**src/rtl/fetch_decode_seq.sv**
```systemverilog
// Instruction fetch/decode sequencer: loadable instruction memory, internal PC,
// in-band jump/halt opcodes, valid/ready output with backpressure.
module fetch_decode_seq #(
  parameter int                INST_CAP = 32,
  parameter int                OP_LEN   = 4,
  parameter int                DATA_LEN = 8,
  parameter logic [OP_LEN-1:0] JMP_OP   = 4'hE,
  parameter logic [OP_LEN-1:0] HALT_OP  = 4'hF,
  localparam int               INST_LEN = OP_LEN + DATA_LEN,
  localparam int               PC_W     = $clog2(INST_CAP)
) (
  input  logic                clk,
  input  logic                rstn,
  input  logic                en,
  input  logic                ld_we,
  input  logic [PC_W-1:0]     ld_addr,
  input  logic [INST_LEN-1:0] ld_data,
  output logic                out_valid,
  input  logic                out_ready,
  output logic [OP_LEN-1:0]   op,
  output logic [DATA_LEN-1:0] data,
  output logic [PC_W-1:0]     pc,
  output logic                busy,
  output logic                halted,
  output logic                err
);

  typedef enum logic [2:0] {IDLE, FETCH, DECODE, HOLD, HALT} state_t;

  typedef struct packed {
    logic [OP_LEN-1:0]   op;
    logic [DATA_LEN-1:0] data;
  } inst_t;

  state_t              state_q, state_d;
  inst_t               mem [INST_CAP];
  inst_t               inst_q, inst_d;
  logic [PC_W-1:0]     pc_q, pc_d;
  logic [OP_LEN-1:0]   op_q, op_d;
  logic [DATA_LEN-1:0] data_q, data_d;
  logic                err_q, err_d;
  logic                stopped;
  logic                ld_ok;
  logic                jmp_ok;

  assign stopped = (state_q == IDLE) || (state_q == HALT);
  // Non-power-of-two depths leave addressable holes; writes there are dropped.
  assign ld_ok   = ld_we && stopped && (32'(ld_addr) < INST_CAP);
  // Whole data field must name a real word, so stray upper bits also fail.
  assign jmp_ok  = 32'(inst_q.data) < INST_CAP;

  always_ff @(posedge clk) begin
    if (ld_ok) mem[ld_addr] <= ld_data;
  end

  always_ff @(posedge clk or negedge rstn) begin
    if (!rstn) state_q <= IDLE;
    else       state_q <= state_d;
  end

  always_comb begin
    state_d = state_q;
    pc_d    = pc_q;
    inst_d  = inst_q;
    op_d    = op_q;
    data_d  = data_q;
    err_d   = err_q;
    case (state_q)
      IDLE, HALT: begin
        if (en) begin
          state_d = FETCH;
          pc_d    = '0;
        end
      end
      FETCH: begin
        inst_d  = mem[pc_q];
        state_d = DECODE;
      end
      DECODE: begin
        if (inst_q.op == HALT_OP) begin
          state_d = HALT;
        end else if (inst_q.op == JMP_OP) begin
          if (jmp_ok) begin
            pc_d    = inst_q.data[PC_W-1:0];
            state_d = FETCH;
          end else begin
            err_d   = 1'b1;
            state_d = HALT;
          end
        end else begin
          op_d    = inst_q.op;
          data_d  = inst_q.data;
          state_d = HOLD;
        end
      end
      HOLD: begin
        if (out_ready) begin
          pc_d    = (pc_q == PC_W'(INST_CAP - 1)) ? '0 : pc_q + PC_W'(1);
          state_d = FETCH;
        end
      end
      default: state_d = IDLE;
    endcase
  end

  always_ff @(posedge clk or negedge rstn) begin
    if (!rstn) begin
      pc_q   <= '0;
      inst_q <= '0;
      op_q   <= '0;
      data_q <= '0;
      err_q  <= 1'b0;
    end else begin
      pc_q   <= pc_d;
      inst_q <= inst_d;
      op_q   <= op_d;
      data_q <= data_d;
      err_q  <= err_d;
    end
  end

  // Output valid and status flags are pure state decodes, so async reset clears them at once.
  assign out_valid = (state_q == HOLD);
  assign busy      = !stopped;
  assign halted    = (state_q == HALT);
  assign op        = op_q;
  assign data      = data_q;
  assign pc        = pc_q;
  assign err       = err_q;

endmodule

```
**config.mk**
```make
export PLATFORM = ihp-sg13g2
export DESIGN_NAME = fetch_decode_seq
export DESIGN_NICKNAME = d
export VERILOG_FILES = /design/src/rtl/fetch_decode_seq.sv
export SDC_FILE = /design/constraint.sdc
export NUM_CORES = 1
export LEC_CHECK = 0
export ABC_AREA = 0
export BUFFER_PORTS_ARGS = -buffer_cell sg13g2_buf_2
export CORE_MARGIN = 22
export CORE_UTILIZATION = 48
export CTS_BUF_LIST = sg13g2_buf_16
export DETAILED_ROUTE_END_ITERATION = 8
export GPL_ROUTABILITY_DRIVEN = 1
export GPL_TIMING_DRIVEN = 0
export HOLD_SLACK_MARGIN = 0.15
export PLACE_DENSITY = 0.69
export SKIP_LAST_GASP = 1
export SYNTH_ARGS = -nofsm -noshare
export SYNTH_HDL_FRONTEND = slang
export SYNTH_SLANG_ARGS = --single-unit
export TNS_END_PERCENT = 100
```
**constraint.sdc**
```tcl
create_clock -name clk -period 1.3 [get_ports clk]
set_input_delay 0.13 -clock clk [delete_from_list [all_inputs] [get_ports clk]]
set_output_delay 0.13 -clock clk [all_outputs]
set_load 0.02 [all_outputs]
```
# After elaboration in Yosys (flattened, before gate mapping)
# Memories as Yosys holds them, arrays and structs flattened. A register that Yosys moved wholly into a read port is not among the register bits.
# Index checks and enable logic that the tools add are counted.
[op_classes]
add_sub_neg = 1
n_bitwise = 3
n_mul = 0
muxes = 15
eq_ne = 12
reduce_logical = 11
shifts = 0
magnitude_cmp = 1
div_mod_pow = 0
[op_table]
columns = ["op", "n"]
rows = [
  ["two-way mux 5 bit", 6],
  ["two-way mux 3 bit", 5],
  ["one-hot mux 5 bit (3 select lines)", 1],
  ["one-hot mux 3 bit (4 select lines)", 1],
  ["equality test 4 bit, second input constant", 2],
  ["less-than comparator 8 x 6 -> 1 bit, second input constant", 1],
  ["!= test 2 bit, second input constant", 4],
  ["equality test 3 x 2 -> 1 bit, second input constant", 2],
  ["AND reduction 6 bit", 1],
  ["adder 5 x 1 -> 5 bit, second input constant", 1],
  ["equality test 5 bit, second input constant", 1],
  ["AND reduction 4 bit", 1],
  ["equality test 3 x 1 -> 1 bit, second input constant", 1],
  ["equality test 3 bit, second input constant", 1],
  ["logical NOT 3 bit", 1],
  ["inverter 1 bit", 3],
  ["AND reduction 3 bit", 1],
  ["nonzero test 3 bit", 1],
  ["logical NOT 1 bit", 2],
  ["two-way mux 1 bit", 2],
  ["!= test 2 x 1 -> 1 bit, second input constant", 1],
  ["AND reduction 2 bit", 1],
  ["OR reduction 2 bit", 1],
  ["logical AND 1 bit", 1],
  ["logical OR 1 bit", 1],
]
[totals]
input_bits = 22
mem_bits_rw = 384
wordCells = 49
out_inout_bits = 21
latchBits = 0
memories = 1
regBits = 21
romBits = 0
[mem_list]
columns = ["memory", "depth", "width", "rd", "rd_clocked_by_memory_dff", "write_ports", "line", "rtl"]
rows = [
  ["mem", 32, 12, 1, 1, 1, "36", "inst_t mem [INST_CAP];"],
]

# Longest topological paths before layout
# Gate-level depths: netlist (run 1).
[logic_depth]
ltp_word = 5
mapped_depth = 11
depth_no_buf = 6

# Worst setup path before layout (run 1)
# No wires, ideal clock.
[synth_timing]
path_kind = "register to register"
startpoint = "register pc_q[0] (netlist: pc[0])"
endpoint = "register, netlist name inst_q[0]"
path_buffers = 3
synth_period_minus_slack_ps = 1363
t_arrival_ps = 1244
path_stages_with_launch = 7
t_required_ps = 1181
slack_ps = -63
setup_time_ps = 119
cell_sequence = "dfrbpq_1 > buf_4 > buf_8 > buf_2 > mux4_1 > mux4_1 > a21o_1"
[synth_lines]
columns = ["element", "line", "rtl"]
rows = [
  ["start, declared", "38", "logic [PC_W-1:0] pc_q, pc_d;"],
  ["start signal, assigned", "114", "pc_q <= pc_d;"],
]

==> impl_metrics.env, run 1 <==
export IMPL_min_path_type="in2reg"
export IMPL_antenna_found_initial=0
export IMPL_cp_max_fo=7
export IMPL_fin_skew_ns=0.009363
export IMPL_numCtsBuffers=62
export IMPL_setup_viol=139
export IMPL_required_ns=1.47
export IMPL_wirelength_mm=91.81
export IMPL_outcome="finished, violations left"
export IMPL_max_cap_violations=0
export IMPL_synthFlopType="dfrbpq_1"
export IMPL_worst_slack_ns=-0.1547
export IMPL_dp_hpwl_mm=67.69
export IMPL_die_area_um2=102200
export IMPL_drive_above_1_share_pct=18.38
export IMPL_dpl_worst_slack_ns=-1.553
export IMPL_cp_slowest_stage_delay_ns=0.21
export IMPL_clk_pin_slew_ns=0.03
export IMPL_num_rows=72
export IMPL_worst_setup_path_type="reg2reg"
export IMPL_highest_layer="Metal5"
export IMPL_clock_path_buffers=3
export IMPL_final_nets=2173
export IMPL_taps=0
export IMPL_cts_tree="done"
export IMPL_root_buffer="buf_16"
export IMPL_io_buffers=25
export IMPL_wl_metal4_mm=3.439
export IMPL_via_per_inst=6.353
export IMPL_drtIter0Drc=870
export IMPL_yosysSeqAreaShare_pct=55.98
export IMPL_ys_warn_count=1
export IMPL_power_density_nw_per_um2=922.3
export IMPL_whs_path_depth=4
export IMPL_period_needed_ns=1.455
export IMPL_crit_chain="buf_1 -> buf_1 -> or2_1 -> buf_2 -> nor2_1 -> nor4_2 -> nor2_1 -> a221oi_1 -> and2_1"
export IMPL_ir_drop_v=0.02194
export IMPL_regToRegStartpoint="pc[2]$_DFFE_PN0P_"
export IMPL_start_kind="register"
export IMPL_leakage_nw=2132
export IMPL_gp_congestion=0.5043
export IMPL_synthDistinctLibCells=33
export IMPL_whs_endpoint="mem[2][11]$_DFFE_PP_"
export IMPL_syn_avg_cell_area_um2=25.61
export IMPL_vias=13680
export IMPL_drc=0
export IMPL_worst_pin_slew_ns=0.3027
export IMPL_area_growth_pct=33.79
export IMPL_crit_path_end_kind="register"
export IMPL_drv_fanout=0
export IMPL_cts_max_level=3
export IMPL_clock_sinks=417
export IMPL_crit_path_top_delay_cell="nor4_2"
export IMPL_gr_total_overflow=0
export IMPL_grt_max_degree=9
export IMPL_cp_startpoint="pc[2]$_DFFE_PN0P_"
export IMPL_dr_wl_metal3_mm=41.38
export IMPL_antenna_left=0
export IMPL_wl_metal2_mm=46.97
export IMPL_wire_per_inst_um=42.62
export IMPL_violations="negative setup slack"
export IMPL_die_x_um=319.7
export IMPL_first_pass_iters=4
export IMPL_drv_slew=0
export IMPL_grt_pass1_vias=13960
export IMPL_syn_inst=1425
export IMPL_clkLatencyLatePin_ns=0.29
export IMPL_start_util_pct=48.67
export IMPL_hold_viol=0
export IMPL_ioPinCount=43
export IMPL_postLayoutCoreUtil_pct=65.12
export IMPL_post_route_period_util_pct=111.9
export IMPL_r2r_end="inst_q[6]$_DFFE_PN0P_"
export IMPL_grtUsageTotal_pct=11.28
export IMPL_core_area_um2=74990
export IMPL_netlist_area_um2=36490
export IMPL_ys_ff_latch=417
export IMPL_diodes=0
export IMPL_die_h_um=319.7
export IMPL_r2r_slack_ns=-0.15
export IMPL_rsz0062_at_grt="true"
export IMPL_cp_arrival_ns=1.62
export IMPL_grt_pass1_wl_mm=124.7
export IMPL_fmax_mhz=687.4
export IMPL_reg2regPathDepth=9
export IMPL_relSlewSlack_pct=87.93
export IMPL_hp_start="ld_addr[1]"
[where the power goes]
group / switching (mW) / internal, mW / total [mW]
Combinational: 4.84 / 6.79 / 11.6
Clock: 3.92 / 7.38 / 11.3
Sequential: 1.09 / 21.0 / 22.1
[critical path, delay by kind of cell (launching register included)]
kind | cells | cell delay, ns
compound gates | 1 | 0.18
buf+inv | 3 | 0.33
simple gates | 5 | 0.64
flops | 1 | 0.20
[cell type report]
type,count,area [µm²]
Buffer,148,2682
Clock buffer,66,2994
Clock inverter,1,5.443
Fill cell,3193,26160
Inverter,12,76.20
Multi-Input combinational cell,834,13950
Sequential cell,417,20440
Tie cell,384,2787
Timing Repair Buffer,292,5893
[sequential cells by signal, indices dropped and copies added (netlist names)]
signal / count
data: 8
err: 1
inst_q: 12
mem: 384
op: 4
pc: 5
state_q: 3
[through the flow]
step	power [mW]	instance area, µm²	cells	setup TNS, ns	hold WS [ns]
after floorplan	28.15	39290	1808	0	0.2113
after global placement	30.47	39520	1833	-27.03	0.2751
after detailed placement	31.15	40350	1948	-133.82	0.2763
after CTS	44.25	47560	2108	-6.991	0.1596
after global routing	46.11	48830	2154	-21.26	0.1794
final	45.03	48830	2154	-4.223	0.2107
[cell families after synthesis]
kind of cell | after synthesis | synth area share [%]
AO/OA/AOI/OAI | 102 | 2.778
buffers and inverters | 173 | 6.210
flip-flops | 417 | 55.98
multiplexers | 516 | 29.72
other | 1 | 0.01989
AND/OR/NAND/NOR | 216 | 5.295
[placed cells by master, fill, tap and decap left out, drive strengths merged]
cell type    synthesis  layout
inv                 12      13
a21o                 4       4
nand3               17      17
a22oi                8       8
and2                 7       7
buf                161     492
tiehi                1     384
o21ai               63      63
dfrbpq             417     417
nor2b               12      12
nand4                2       2
nand3b               3       3
nand2               27      27
or2                 11      11
dlygate4sd3          0      14
nor3                12      12
a221oi              11      11
mux2               442     442
mux4                74      74
nor2                74      74
nand2b              46      46
nor4                 5       5
a21oi               16      16
[worst max path at each step]
stage,end,slack (ns),depth (start not counted)
global placement,inst_q[0]$_DFFE_PN0P_,-0.43,7
CTS,inst_q[8]$_DFFE_PN0P_,-0.10,12
finish,inst_q[6]$_DFFE_PN0P_,-0.15,9
global route,inst_q[10]$_DFFE_PN0P_,-0.21,12
detailed placement,inst_q[8]$_DFFE_PN0P_,-1.55,12
floorplan,inst_q[3]$_DFFE_PN0P_,0.0006,7
[metal layers]
metal	vias up	GRT usage [%]
Metal1	6601	-
Metal2	6684	26.92
Metal3	393	18.80
Metal4	6	0.1917
Metal5	-	0
[repair_timing]
item | 4_1_cts | 5_1_grt
setup endpoints to repair | 365 | 340
pin swaps | 50 | 38
resized for setup | 340 | 90
setup buffers | 86 | 59
hold endpoints to repair | 27 | 0
hold buffers | 14 | 0
[cells in the mapped netlist (2+ instances only)]
library cell	number	area, µm²
a21o_1	4	50.80
nand2b_2	3	43.55
nor2_1	48	348.4
nand3_1	17	154.2
nand4_1	2	21.77
nand3b_1	3	38.10
buf_1	62	450.0
buf_8	31	731.2
inv_1	12	65.32
buf_4	34	493.5
nand2_2	2	21.77
nand2b_1	43	390.1
mux2_2	4	79.83
mux4_1	74	2820
nor4_1	5	54.43
buf_2	28	254.0
nor2_2	26	283.0
or2_2	2	21.77
buf_16	6	272.2
nor3_1	11	99.79
a21oi_1	16	145.2
mux2_1	438	7947
or2_1	9	81.65
nor2b_1	11	99.79
a22oi_1	8	86.79
nand2_1	25	181.4
a221oi_1	11	159.7
and2_1	7	63.50
dfrbpq_1	417	20430
o21ai_1	63	571.5
Note: power is estimated with default switching activity, not from simulation.
==> inputs of run 2 (changes only) <==
Settings changed: ABC_AREA 0 to 1, PLACE_DENSITY 0.69 to 0.68.
==> run 2 against run 1 <==
  * Hold slack gained 0.034 ns
  * Non-clock buffer count grew 132
  * Largest power group unchanged
  * The flow still finishes with violations (negative setup slack)
  * Die area rose by 10%
  * Largest cell class unchanged
  * Combinational power rose by 42%
  * Power is 12% higher
  * Synthesized cell count increased by 66%
  * Utilization is 1.3 points lower
  * Sequential power up 3%
==> impl_metrics.env, run 2 <==
export IMPL_outcome="finished, violations left"
export IMPL_violations="negative setup slack"
export IMPL_worst_pin_slew_ns=0.5057
export IMPL_r2r_slack_ns=-0.32
export IMPL_switching_share_pct=28.87
export IMPL_fin_skew_ns=0.009050
export IMPL_synth_most_common_cell="nand2_1"
export IMPL_dpl_worst_slack_ns=-1.353
export IMPL_worst_setup_path_type="reg2reg"
export IMPL_ioPinCount=43
export IMPL_crit_path_top_delay_cell="dfrbpq_2"
export IMPL_diodes=0
export IMPL_mostFrequentLayoutCells="nand2_1 (536), o21ai_1 (426), dfrbpq_1 (412)"
export IMPL_synth_top_cell_area_share_pct=50.06
export IMPL_finalPower_mw=50.54
export IMPL_synthFlopType="dfrbpq_1"
export IMPL_grt_pass1_wl_mm=169.7
export IMPL_core_area_um2=83700
export IMPL_final_nets=3181
export IMPL_taps=0
export IMPL_start_kind="register"
export IMPL_antenna_found_initial=0
export IMPL_die_h_um=335.6
export IMPL_rsz0062_at_grt="true"
export IMPL_cp_slowest_stage_delay_ns=0.21
export IMPL_whs_path_depth=6
export IMPL_ys_ff_latch=417
export IMPL_drc=0
export IMPL_netlist_area_um2=40810
export IMPL_die_x_um=335.6
export IMPL_wirelength_mm=124.2
export IMPL_synthDistinctLibCells=26
export IMPL_clockPowerShare_pct=22.5
export IMPL_drv_slew=0
export IMPL_leakage_nw=2383
export IMPL_num_rows=76
export IMPL_syn_inst=2366
export IMPL_postLayoutCellArea_um2=53390
export IMPL_setup_viol=14
export IMPL_worst_slack_ns=-0.3186
export IMPL_reg2regPathDepth=14
export IMPL_io_buffers=39
export IMPL_dp_hpwl_mm=93.30
export IMPL_layout_commonest_cell="nand2_1"
export IMPL_clkLatencyLatePin_ns=0.29
export IMPL_yosysSeqAreaShare_pct=50.06
export IMPL_crit_chain="buf_16 -> inv_8 -> nor2_2 -> buf_8 -> buf_16 -> buf_16 -> buf_16 -> buf_16 -> a22oi_1 -> nand3_1 -> nand2_2 -> nand3_1 -> nand3_1 -> nand2_1"
export IMPL_grtUsageTotal_pct=14.03
export IMPL_hp_start="ld_addr[3]"
export IMPL_cp_max_fo=6
export IMPL_p_switching_mw=14.59
export IMPL_cts_max_level=3
export IMPL_post_route_period_util_pct=124.5
export IMPL_via_per_inst=6.366
export IMPL_wire_per_inst_um=39.28
export IMPL_vias=20130
export IMPL_wl_metal4_mm=14.09
export IMPL_relSlewSlack_pct=79.83
export IMPL_root_buffer="buf_16"
export IMPL_numCtsBuffers=62
export IMPL_grt_max_degree=11
export IMPL_internal_power_mw=35.94
export IMPL_max_cap_violations=0
export IMPL_drtIter0Drc=1719
export IMPL_yosys_top_cells_count="nand2_1 (579), o21ai_1 (426), dfrbpq_1 (417)"
export IMPL_yosys_area_top_type="dfrbpq_1"
export IMPL_required_ns=1.47
export IMPL_dr_wl_metal3_mm=53.94
export IMPL_clock_path_buffers=3
export IMPL_start_util_pct=48.76
export IMPL_gr_total_overflow=0
export IMPL_fmax_mhz=617.8
export IMPL_largest_reg_flops=384
export IMPL_grt_pass1_vias=18980
export IMPL_syn_avg_cell_area_um2=17.25
export IMPL_ys_warn_count=1
export IMPL_largest_register="mem"
export IMPL_regToRegStartpoint="pc[1]$_DFFE_PN0P_"
export IMPL_r2r_end="inst_q[0]$_DFFE_PN0P_"
export IMPL_min_path_type="in2reg"
export IMPL_drive_above_1_share_pct=19.01
export IMPL_path_common_cell="buf_16"
export IMPL_combPwrFrac_pct=32.6
export IMPL_antenna_left=0
export IMPL_cp_arrival_ns=1.79
export IMPL_placed_cell_area_um2=45290
export IMPL_clk_pin_slew_ns=0.03
export IMPL_hold_viol=0
export IMPL_crit_path_end_kind="register"
export IMPL_whs_endpoint="mem[6][11]$_DFFE_PP_"
export IMPL_yosys_top_cells_area="dfrbpq_1 (50%), nand2_1 (10%), o21ai_1 (9.5%)"
export IMPL_drv_fanout=0
export IMPL_cts_tree="done"
export IMPL_power_density_nw_per_um2=946.6
export IMPL_clock_sinks=417
export IMPL_power_frac_seq_pct=44.9
export IMPL_ir_drop_v=0.03912
export IMPL_wl_metal2_mm=55.38
export IMPL_die_area_um2=112600
export IMPL_area_growth_pct=30.83
export IMPL_first_pass_iters=5
export IMPL_period_needed_ns=1.619
export IMPL_gp_congestion=0.5043
run 2: cell count changes in the layout (fill, tap and decap cells not counted), moves of 40 or more:
cell and delta:
nand2_1 +513, mux2_1 -434, o21ai_1 +363, nand3_1 +213, nand2b_1 +85, nand2_2 +79
mux4_1 -74, a21oi_1 +69, buf_16 +54, inv_1 +46, buf_4 +40
run 2: per-layer routing:
layer	vias to the layer above	share of wire (%)	GRT usage [%]
Metal4	48	11	2.473
Metal5	-	0.63	0.1214
Metal3	1276	43	22.36
Metal2	9486	45	32.42
Metal1	9320	-	-
run 2: worst max path at each step:
stage	startpoint	slack (ns)	end
6_report	pc[1]$_DFFE_PN0P_	-0.32	inst_q[0]$_DFFE_PN0P_
3_3_place_gp	pc[1]$_DFFE_PN0P_	-0.41	inst_q[3]$_DFFE_PN0P_
5_1_grt	pc[1]$_DFFE_PN0P_	-0.37	inst_q[0]$_DFFE_PN0P_
4_1_cts	pc[1]$_DFFE_PN0P_	-0.29	inst_q[10]$_DFFE_PN0P_
2_1_floorplan	pc[1]$_DFFE_PN0P_	0.15	inst_q[6]$_DFFE_PN0P_
3_5_place_dp	pc[0]$_DFFE_PN0P_	-1.35	inst_q[10]$_DFFE_PN0P_
run 2: area by class of cell:
class,instances,area [µm²]
plain buffers,221,6261
clock inverters,1,5.443
clock buffers,66,2994
tie cells,384,2787
fillers,4000,30310
repair buffers,351,6196
inverters,76,529.8
flip-flops and latches,417,20440
multi-input cells,1646,14180
run 2: power by group through the flow:
stage               Sequential [mW]  Combinational [mW]  Clock [mW]
floorplan                      22.5                7.01           0
global placement               22.6                11.5           0
detailed placement             22.7                12.6           0
CTS                            22.6                15.1        11.3
global route                   22.8                17.3        11.7
finish                         22.7                16.5        11.4
run 2: kinds of logic after synthesis:
kind of cell / after synthesis / synth area share, %
and+or+nand+nor: 1118 / 22.37
AOI/OAI and AO/OA: 524 / 11.70
DFF: 417 / 50.06
buffers and inverters: 302 / 15.68
muxes: 4 / 0.1778
other: 1 / 0.01778
run 2: metrics by stage:
| step | TNS [ns] | instances | util, % | hold WS, ns |
|---|---|---|---|---|
| finish | -3.067 | 3162 | 63.79 | 0.2447 |
| global route | -7.872 | 3162 | 63.79 | 0.1989 |
| CTS | -3.183 | 3113 | 61.60 | 0.1928 |
| detailed placement | -47.65 | 2973 | 54.10 | 0.2773 |
| global placement | -4.093 | 2788 | 52.50 | 0.2731 |
| floorplan | 0 | 2749 | - | 0.2270 |
run 2: repair_timing:
item                                    CTS  global route
pin swaps                                87            75
hold buffers                             15             0
setup buffers                            63            52
endpoints found under the setup margin  297           315
endpoints found under the hold margin    52             0
resized for setup                       384           158
run 2: worst max-delay path: cells and delay by family, from the launching register on:
family | cells | cell delay (ns)
AND/OR/NAND/NOR | 6 | 0.68
buffers and inverters | 7 | 0.50
flip-flops | 1 | 0.21
AO/OA/AOI/OAI | 1 | 0.08
==> inputs of run 3 (changes only) <==
Settings changed: BUFFER_PORTS_ARGS -buffer_cell sg13g2_buf_2 to -buffer_cell sg13g2_buf_4.
==> run 3 against run 2 <==
  * The flow still finishes with violations (negative setup slack)
  * Hold slack barely moved
  * Utilization rose by 1.9 points
  * Sequential share of layout area fell by 1.1 points
  * Clock skew fell by 0.0018 ns
  * Sequential power barely moved
  * Flip-flop and latch count did not move
  * Clock power barely moved
  * Fmax fell by 2.9%
  * Cell count rose by 0.79%
==> impl_metrics.env, run 3 (synthesized netlist as in run 2, its figures left out) <==
export IMPL_gr_total_overflow=0
export IMPL_area_growth_pct=34.67
export IMPL_cp_slowest_stage_delay_ns=0.24
export IMPL_setup_viol=13
export IMPL_grtUsageTotal_pct=13.87
export IMPL_dpl_worst_slack_ns=-1.340
export IMPL_cp_max_fo=8
export IMPL_worst_slack_ns=-0.3674
export IMPL_post_route_period_util_pct=128.3
export IMPL_clk_pin_slew_ns=0.02
export IMPL_antenna_left=0
export IMPL_numCtsBuffers=62
export IMPL_power_density_nw_per_um2=918.0
export IMPL_layout_commonest_cell="nand2_1"
export IMPL_die_area_um2=112600
export IMPL_wirelength_mm=124.4
export IMPL_core_area_um2=83700
export IMPL_worst_pin_slew_ns=0.5267
export IMPL_ir_drop_v=0.02502
export IMPL_switching_share_pct=28.84
export IMPL_leakage_nw=2337
export IMPL_taps=0
export IMPL_largest_reg_flops=384
export IMPL_cts_max_level=3
export IMPL_largest_register="mem"
export IMPL_drtIter0Drc=1971
export IMPL_p_switching_mw=14.55
export IMPL_period_needed_ns=1.667
export IMPL_clock_sinks=417
export IMPL_combPwrFrac_pct=32.3
export IMPL_cp_num_buf_inv=4
export IMPL_violations="negative setup slack"
export IMPL_crit_path_top_delay_cell="nand3_1"
export IMPL_dp_hpwl_mm=93.20
export IMPL_whs_endpoint="mem[7][0]$_DFFE_PP_"
export IMPL_die_x_um=335.6
export IMPL_antenna_found_initial=0
export IMPL_vias=20130
export IMPL_wire_per_inst_um=39.04
export IMPL_start_util_pct=48.76
export IMPL_whs_path_depth=6
export IMPL_root_buffer="buf_16"
export IMPL_reg2regPathDepth=8
export IMPL_hold_viol=0
export IMPL_num_rows=76
export IMPL_max_cap_violations=0
export IMPL_r2r_end="inst_q[4]$_DFFE_PN0P_"
export IMPL_mostFrequentLayoutCells="nand2_1 (450), o21ai_1 (426), dfrbpq_1 (412)"
export IMPL_hold_slack_ns=0.2448
export IMPL_place_inst=2973
export IMPL_io_buffers=39
export IMPL_final_cells=3187
export IMPL_drv_fanout=0
export IMPL_path_common_cell="nand3_1"
export IMPL_finalPower_mw=50.45
export IMPL_final_nets=3206
export IMPL_clkLatencyLatePin_ns=0.29
export IMPL_clock_path_buffers=3
export IMPL_internal_power_mw=35.90
export IMPL_start_kind="register"
export IMPL_gp_congestion=0.4978
export IMPL_hp_start="ld_addr[3]"
export IMPL_outcome="finished, violations left"
export IMPL_ioPinCount=43
export IMPL_grt_max_degree=11
export IMPL_diodes=0
export IMPL_drc=0
export IMPL_drive_above_1_share_pct=21.56
export IMPL_grt_pass1_wl_mm=167.4
export IMPL_worst_setup_path_type="reg2reg"
export IMPL_crit_path_end_kind="register"
export IMPL_via_per_inst=6.318
export IMPL_required_ns=1.47
export IMPL_cp_arrival_ns=1.83
export IMPL_clockPowerShare_pct=22.6
export IMPL_first_pass_iters=5
export IMPL_min_path_type="in2reg"
export IMPL_grt_pass1_vias=18770
export IMPL_cpLargestDelayFamily="simple AND/OR/NAND/NOR gates"
export IMPL_regToRegStartpoint="pc[3]$_DFFE_PN0P_"
export IMPL_fin_skew_ns=0.007215
export IMPL_rsz0062_at_grt="true"
export IMPL_cp_startpoint="pc[3]$_DFFE_PN0P_"
export IMPL_r2r_slack_ns=-0.37
export IMPL_relSlewSlack_pct=79.00
export IMPL_die_h_um=335.6
export IMPL_crit_chain="buf_4 -> buf_4 -> buf_1 -> buf_2 -> nand3_1 -> nand3_1 -> nand3_1 -> nand2_1"
export IMPL_cts_tree="done"
export IMPL_drv_slew=0
export IMPL_power_frac_seq_pct=45.1
export IMPL_fmax_mhz=599.7
run 3: worst max-delay path by stage:
stage	to	slack, ns	cells past startpoint
3_3_place_gp	inst_q[3]$_DFFE_PN0P_	-0.42	9
6_report	inst_q[4]$_DFFE_PN0P_	-0.37	8
3_5_place_dp	inst_q[6]$_DFFE_PN0P_	-1.34	15
2_1_floorplan	inst_q[6]$_DFFE_PN0P_	0.15	12
4_1_cts	inst_q[0]$_DFFE_PN0P_	-0.31	14
5_1_grt	inst_q[4]$_DFFE_PN0P_	-0.36	8
run 3: repair_timing:
action | 4_1_cts | 5_1_grt
hold buffers | 15 | 0
setup buffers | 47 | 94
pin swaps | 70 | 83
setup endpoints to repair | 301 | 320
endpoints found under the hold margin | 52 | 0
resized for setup | 346 | 347
run 3: final cells by class:
| type | instances | area, µm² |
|---|---|---|
| Fill cell | 3807 | 28740 |
| Sequential cell | 417 | 20440 |
| Multi-Input combinational cell | 1646 | 14520 |
| Timing Repair Buffer | 379 | 7519 |
| Buffer | 218 | 6171 |
| Clock buffer | 66 | 2994 |
| Tie cell | 384 | 2787 |
| Inverter | 76 | 528.0 |
| Clock inverter | 1 | 5.443 |
run 3: stage by stage:
stage | utilization (%) | area [µm²] | TNS [ns]
final | 65.66 | 54960 | -3.137
after global routing | 65.66 | 54960 | -16.94
after global placement | 52.75 | 44160 | -4.232
after CTS | 61.17 | 51200 | -3.945
after floorplan | - | 43590 | 0
after detailed placement | 54.36 | 45500 | -48.38
run 3: worst min-delay path: stages:
cell	delay (ns)
buf_8	0.06
nor3_2	0.07
nand2_2	0.05
buf_8	0.08
buf_16	0.07
o21ai_1	0.04
run 3: power groups by stage:
stage / logic [mW] / clock network, mW / registers, mW
finish: 16.3 / 11.4 / 22.7
global route: 17.2 / 11.7 / 22.9
CTS: 14.9 / 11.3 / 22.6
detailed placement: 12.6 / 0 / 22.7
global placement: 11.6 / 0 / 22.6
floorplan: 7.01 / 0 / 22.5
run 3: metal layers:
| layer | part of all wire (%) | wire length, µm | vias to the layer above | track usage [%] |
|---|---|---|---|---|
| Metal1 | - | - | 9389 | - |
| Metal2 | 45 | 55790 | 9521 | 32.02 |
| Metal3 | 44 | 54400 | 1165 | 21.93 |
| Metal4 | 11 | 13590 | 59 | 2.598 |
| Metal5 | 0.50 | 628 | - | 0.2125 |
